File: src/rtl/bcd_updown_counter_n.sv
// -----------------------------------------------------------------------------
// bcd_updown_counter_n
//   Multi-digit BCD (decade) up/down counter with synchronous load, count
//   enable, terminal-count flag and a one-cycle wrap pulse.
//
//   Optional build macro: BCD_CNT_SATURATE_EN
//     defined   -> counter saturates at all-9 (up) / all-0 (down), wrapped = 0
//     undefined -> counter wraps all-9 -> all-0 (up) and all-0 -> all-9 (down)
//
// Parameters
//   DIGITS        number of BCD decades (1..8), count width = 4*DIGITS
//   CLEAR_TO_MAX  1: clear loads all digits with 9, 0: clear loads all zeros
//
// Ports
//   clk         in   rising-edge clock
//   clear       in   asynchronous active-high reset
//   en          in   count enable
//   up          in   direction, 1 = increment, 0 = decrement
//   load        in   synchronous load strobe (priority over en)
//   load_value  in   BCD value to load, digit i at [4i+3:4i]; digits >9 clamp to 9
//   count       out  registered BCD count
//   tc          out  terminal count (combinational), high the cycle before a wrap
//   wrapped     out  registered one-cycle pulse after a full wrap
// -----------------------------------------------------------------------------
module bcd_updown_counter_n #(
  parameter int DIGITS       = 2,
  parameter bit CLEAR_TO_MAX = 1'b1
) (
  input  logic                  clk,
  input  logic                  clear,
  input  logic                  en,
  input  logic                  up,
  input  logic                  load,
  input  logic [4*DIGITS-1:0]   load_value,
  output logic [4*DIGITS-1:0]   count,
  output logic                  tc,
  output logic                  wrapped
);

  localparam int W = 4 * DIGITS;

  // Replicate one BCD digit across every decade.
  function automatic logic [W-1:0] fill_digits(input logic [3:0] d);
    logic [W-1:0] v;
    v = '0;
    for (int i = 0; i < DIGITS; i++) begin
      v[4*i +: 4] = d;
    end
    return v;
  endfunction

  // Clamp any non-BCD digit (A..F) to 9, leaving valid digits untouched.
  function automatic logic [W-1:0] clamp_bcd(input logic [W-1:0] v);
    logic [W-1:0] r;
    r = v;
    for (int i = 0; i < DIGITS; i++) begin
      if (v[4*i +: 4] > 4'd9) begin
        r[4*i +: 4] = 4'd9;
      end
    end
    return r;
  endfunction

  // One BCD step with a ripple borrow/carry: a digit moves only while every
  // lower digit has just rolled over (9->0 up, 0->9 down).
  function automatic logic [W-1:0] bcd_step(input logic [W-1:0] v, input logic inc);
    logic [W-1:0] r;
    logic         c;
    logic [3:0]   d;
    r = v;
    c = 1'b1;
    for (int i = 0; i < DIGITS; i++) begin
      d = v[4*i +: 4];
      if (c) begin
        if (inc) begin
          if (d == 4'd9) begin
            r[4*i +: 4] = 4'd0;
          end else begin
            r[4*i +: 4] = d + 4'd1;
            c = 1'b0;
          end
        end else begin
          if (d == 4'd0) begin
            r[4*i +: 4] = 4'd9;
          end else begin
            r[4*i +: 4] = d - 4'd1;
            c = 1'b0;
          end
        end
      end
    end
    return r;
  endfunction

  localparam logic [W-1:0] ALL_NINE  = fill_digits(4'd9);
  localparam logic [W-1:0] ALL_ZERO  = '0;
  localparam logic [W-1:0] CLEAR_VAL = CLEAR_TO_MAX ? ALL_NINE : ALL_ZERO;

  logic [W-1:0] count_p0;
  logic         wrapped_p0;
  logic [W-1:0] count_nxt;
  logic         wrapped_nxt;

  // Boundary of the current direction; load masks it because load wins.
  assign tc = en & ~load & (up ? (count_p0 == ALL_NINE) : (count_p0 == ALL_ZERO));

  always_comb begin
    count_nxt   = count_p0;
    wrapped_nxt = 1'b0;
    if (load) begin
      count_nxt = clamp_bcd(load_value);
    end else if (en) begin
      if (tc) begin
`ifdef BCD_CNT_SATURATE_EN
        count_nxt   = count_p0;
        wrapped_nxt = 1'b0;
`else
        count_nxt   = up ? ALL_ZERO : ALL_NINE;
        wrapped_nxt = 1'b1;
`endif
      end else begin
        count_nxt = bcd_step(count_p0, up);
      end
    end
  end

  // Stage p0: count / wrap registers
  always_ff @(posedge clk or posedge clear) begin
    if (clear) begin
      count_p0   <= CLEAR_VAL;
      wrapped_p0 <= 1'b0;
    end else begin
      count_p0   <= count_nxt;
      wrapped_p0 <= wrapped_nxt;
    end
  end

  assign count   = count_p0;
  assign wrapped = wrapped_p0;

endmodule

File: config.mk
export PLATFORM = asap7
export DESIGN_NAME = bcd_updown_counter_n
export DESIGN_NICKNAME = d
export VERILOG_FILES = /design/src/rtl/bcd_updown_counter_n.sv
export SDC_FILE = /design/constraint.sdc
export NUM_CORES = 1
export LEC_CHECK = 0
export ABC_CLOCK_PERIOD_IN_PS = 583
export BUFFER_PORTS_ARGS = -buffer_cell BUFx4_ASAP7_75t_R
export CORE_MARGIN = 1.5
export CORE_UTILIZATION = 35
export CORNER = TC
export DETAILED_ROUTE_END_ITERATION = 10
export GPL_TIMING_DRIVEN = 0
export PLACE_DENSITY = 0.68
export SYNTH_ARGS = -nofsm -noshare
export SYNTH_HDL_FRONTEND = slang
export SYNTH_SLANG_ARGS = --single-unit
File: constraint.sdc
# times in ps, capacitances in fF
create_clock -name clk -period 583 [get_ports clk]
set_input_delay 116.6 -clock clk [delete_from_list [all_inputs] [get_ports clk]]
set_output_delay 116.6 -clock clk [all_outputs]
set_load 1 [all_outputs]
== Word level (Yosys, flattened, before mapping) ==
Cells that the tools add are included.

* Bits in registers: 9
* Bits of input ports: 13
* Output and inout port bits: 10
* Logic and storage cells: 44

* Add/sub/neg operators: 4
* Magnitude comparators: 2
* Eq/ne operators: 3
* Muxes and demuxes: 23
* Bitwise logic cells: 3
* Reduce and logical (&&, ||, !) cells: 6

{| class="wikitable"
|+ Operators with widths
! kind !! number
|-
| $mux 4 || 9
|-
| $mux 8 || 4
|-
| $mux 1 || 10
|-
| $add 4x1->4 const B || 2
|-
| $eq 4x4->1 const B || 2
|-
| $eq 8x8->1 const B || 1
|-
| $gt 4x4->1 const B || 2
|-
| $logic_not 4->1 || 2
|-
| $logic_not 8->1 || 1
|-
| $sub 4x1->4 const B || 2
|-
| $reduce_bool 3->1 || 1
|-
| $and 1x1->1 || 2
|-
| $reduce_and 2->1 || 1
|-
| $reduce_bool 2->1 || 1
|-
| $not 1->1 || 1
|}

== Depth between registers and ports, before layout ==
* Depth after elaboration: 10
* Depth in mapped cells: 6
* Depth with buffers taken out: 5

== Least setup slack after synthesis ==
Ideal clock, no wire load.

* Kind: input -> output
* Start: in en
* End: out tc
* Data arrival time: 240.9 ps
* Required time: 466.4 ps
* Setup slack: 225.5 ps
* Cell stages on the path: 4
* Cell sequence: BUFx2 > AND3x1 > OA21x2 > AND4x1

* Word-level cells in the longest chain between the ends: 2

{| class="wikitable"
|+ RTL lines
! item !! RTL line !! text
|-
| start, declared || 31 || <nowiki>input logic en,</nowiki>
|-
| $and 1x1->1 (2 in series) || 105 || <nowiki>assign tc = en & ~load & (up ? (count_p0 == ALL_NINE) : (count_p0 == ALL_ZERO));</nowiki>
|-
| end, declared || 36 || <nowiki>output logic tc,</nowiki>
|}

No other way between the ends.

== Worst setup path in the final report ==
* Start: in up
* End: out tc

* Word-level cells in the longest chain between the ends: 2

{| class="wikitable"
|+ RTL lines
! item !! RTL line !! text
|-
| start, declared || 32 || <nowiki>input logic up,</nowiki>
|-
| $mux 1 || 105 ||
|-
| $and 1x1->1 || 105 ||
|}

No other way between the ends.

==> results.tsv <==
metric	value	unit
post_cts_resize_count	0	
worst_slew_pin_slew	83.55	ps
die_y	9.051	µm
cpPeakStageDelay	39	ps
crit_path_end_kind	output port	
yosysWarnings	1	
avgSynthCellArea	0.1165	µm²
crit_slowest_cell	AND3x1	
initialDrtViolationCount	31	
synthAdderAreaFrac	0	%
ys.flop_type	DFFASRHQNx1	
maxSlewViolCount	0	
synth_comb_area_leader	simple AND/OR/NAND/NOR gates	
firstDrtPassIters	3	
setup_viol	0	
peakVddDrop	0.0007634	V
hold_path_class	flip-flop to flip-flop	
gp_congestion	0.4763	
core	33.99	µm²
worstSetupStartpoint	up	
dieArea	81.92	µm²
cell_internal_pwr	0.04495	mW
vias	1085	
cp-start-kind	primary input	
grt_pass1_wl	433	µm
h-tree-depth	1	
status	finished, final reports clean	
clk_pin_slew_worst_paths	16	ps
dieWidth	9.051	µm
cts_tree	done	
synth_xor_xnor_area_share	7.509	%
clockRootBuffer	BUFx2	
grt-ovfl-total	0	
drc	0	
postRouteAntennaNets	0	
io_pins	23	
path_max_fanout	6	
fmax	2.397	GHz
grt_pass1_vias	1011	
drt-total-wl	269	µm
synth_compound_area_share	26.39	%
comb_power_share	54.6	%
post_drt_wl_per_cell	1.454	µm
synth-seq-cells	9	
multiInputGateArea	7.800	µm²
regArea	3.412	µm²
syn_to_final_growth	31.28	%
fin_crit_sh	71.55	%
slew_headroom	73.89	%
r2r_slack	334	ps
powerDensity	4117	nW/µm²
finalHoldViolations	0	
period_needed	417.1	ps
cap_viol_max_count	0	
finalNetCount	157	
r2r_start	count[0]	
cp.required	466	ps
avgViaCountPerCell	5.865	
initial_utilization	37.71	%
leakagePower	13.12	nW
portBuffers	21	
seqPwrFrac	27.2	%
finalClockSkew	2.109	ps
grt_max_degree	11	
fin_tns_setup	0	ps
synthCells	110	
insertion_delay	38	ps
syn_area	12.82	µm²
switching_share	35.09	%
finalPower	0.06927	mW
cts_sinks	9	
cp_cell_sequence	BUFx4 -> INVx1 -> AND3x1 -> OA21x2 -> AND4x1 -> BUFx4	
crit_arrival	301	ps
synth-seq-area-share	26.62	%
dp_hpwl	228	µm
grt_setup_unrepaired	no	
n_antenna_cell	0	
pwr-share-clk	18.2	%
ys_types	24	
fill_cells	193	
layout-drive-gt1-share	47.55	%
ys_async_sr_fraction	100.0	%
track_usage	4.165	%
clk_path_buf_depth	2	
placementRows	21	
cts_setup_buffers	0	
crit_type	primary input to output port	
switchingPower	0.02431	mW
path_common_cell	BUFx4	
cts_hold_buf	0	
hp-start	count[5]	
cts_buffers	3	
synth-simple-area-share	26.96	%
layer usage:
layer,global-route usage [%],up-vias,wire (µm)
M6,0,0,0
M3,7.891,55,126
M4,0.5133,17,20
M1,-,436,-
M2,8.979,577,102
M5,3.142,0,20
M7,0,-,0
registers in the layout, summed over array words and instances, names as in the netlist:
register	cells
count	8
wrapped	1
cell usage after synthesis, drive strengths merged (4+ instances only):
cell / number / share of area (%)
AND3: 8 / 5.5
AND4: 7 / 5.6
AO21: 6 / 4.1
BUF: 8 / 6.1
DFFASRHQN: 9 / 27
INV: 16 / 6.0
NOR2: 5 / 3.4
OA21: 16 / 13
OR3: 8 / 5.5
XNOR2: 4 / 5.0
power by group through the flow:
stage,combinational [mW],sequential (mW),clock [mW]
after global routing,0.0396,0.0190,0.0136
final,0.0379,0.0188,0.0126
after detailed placement,0.0379,0.0191,0
after floorplan,0.0296,0.0188,0
after CTS,0.0380,0.0188,0.0129
after global placement,0.0377,0.0191,0
per-stage QoR:
step	worst slack (ps)	hold WS [ps]	cells	utilization, %	area [µm²]
after floorplan	225.5	80.74	118	-	13.17
after global placement	167.5	87.17	181	48.65	16.53
after detailed placement	165.3	86.74	181	48.65	16.53
after CTS	165.4	86.06	185	49.51	16.83
after global routing	161.1	88.60	185	49.51	16.83
final	165.9	85.29	185	49.51	16.83
final cells by class:
class / instances / share of cell area (%)
well taps: 42 / 7.279
flip-flops and latches: 9 / 20.28
multi-input cells: 76 / 46.36
inverters: 16 / 4.593
tie cells: 9 / 2.340
clock buffers: 4 / 1.733
repair buffers: 21 / 12.74
plain buffers: 8 / 4.679
critical path: cells and delay by family:
kind / cells / cell delay [ps]
compound gates: 1 / 32
buf+inv: 3 / 76
simple gates: 2 / 75
kinds of logic (layout without fill, tap and decap cells):
group	count (synthesis)	after routing
buffers and inverters	24	49
flip-flops	9	9
AND/OR/NAND/NOR	38	38
other	1	9
XOR/XNOR	6	6
AO/OA/AOI/OAI	32	32
final timing paths:
check / to / cells after the start
min reg2reg: wrapped / 1
min in group asynchronous: count[1] / 2
max in group asynchronous: count[7] / 2
max reg2reg: count[3] / 6
max: tc / 6
min: wrapped / 1
cells in the final DEF (no fill, tap or decap):
master,instances
INVx2,5
OR2x2,2
AND2x2,3
AO221x1,2
BUFx6f,2
OR4x1,2
XOR2x2,2
NAND2x1,3
AO21x1,6
BUFx4,21
TIEHIx1,9
OA21x2,16
BUFx3,4
OAI21x1,3
BUFx2,6
INVx1,11
AOI21x1,1
OR3x1,8
AND3x1,8
AND4x1,7
OA211x2,3
DFFASRHQNx1,9
XNOR2x2,4
AO32x1,1
NOR2x1,5
(Power assumes the default switching activity.)
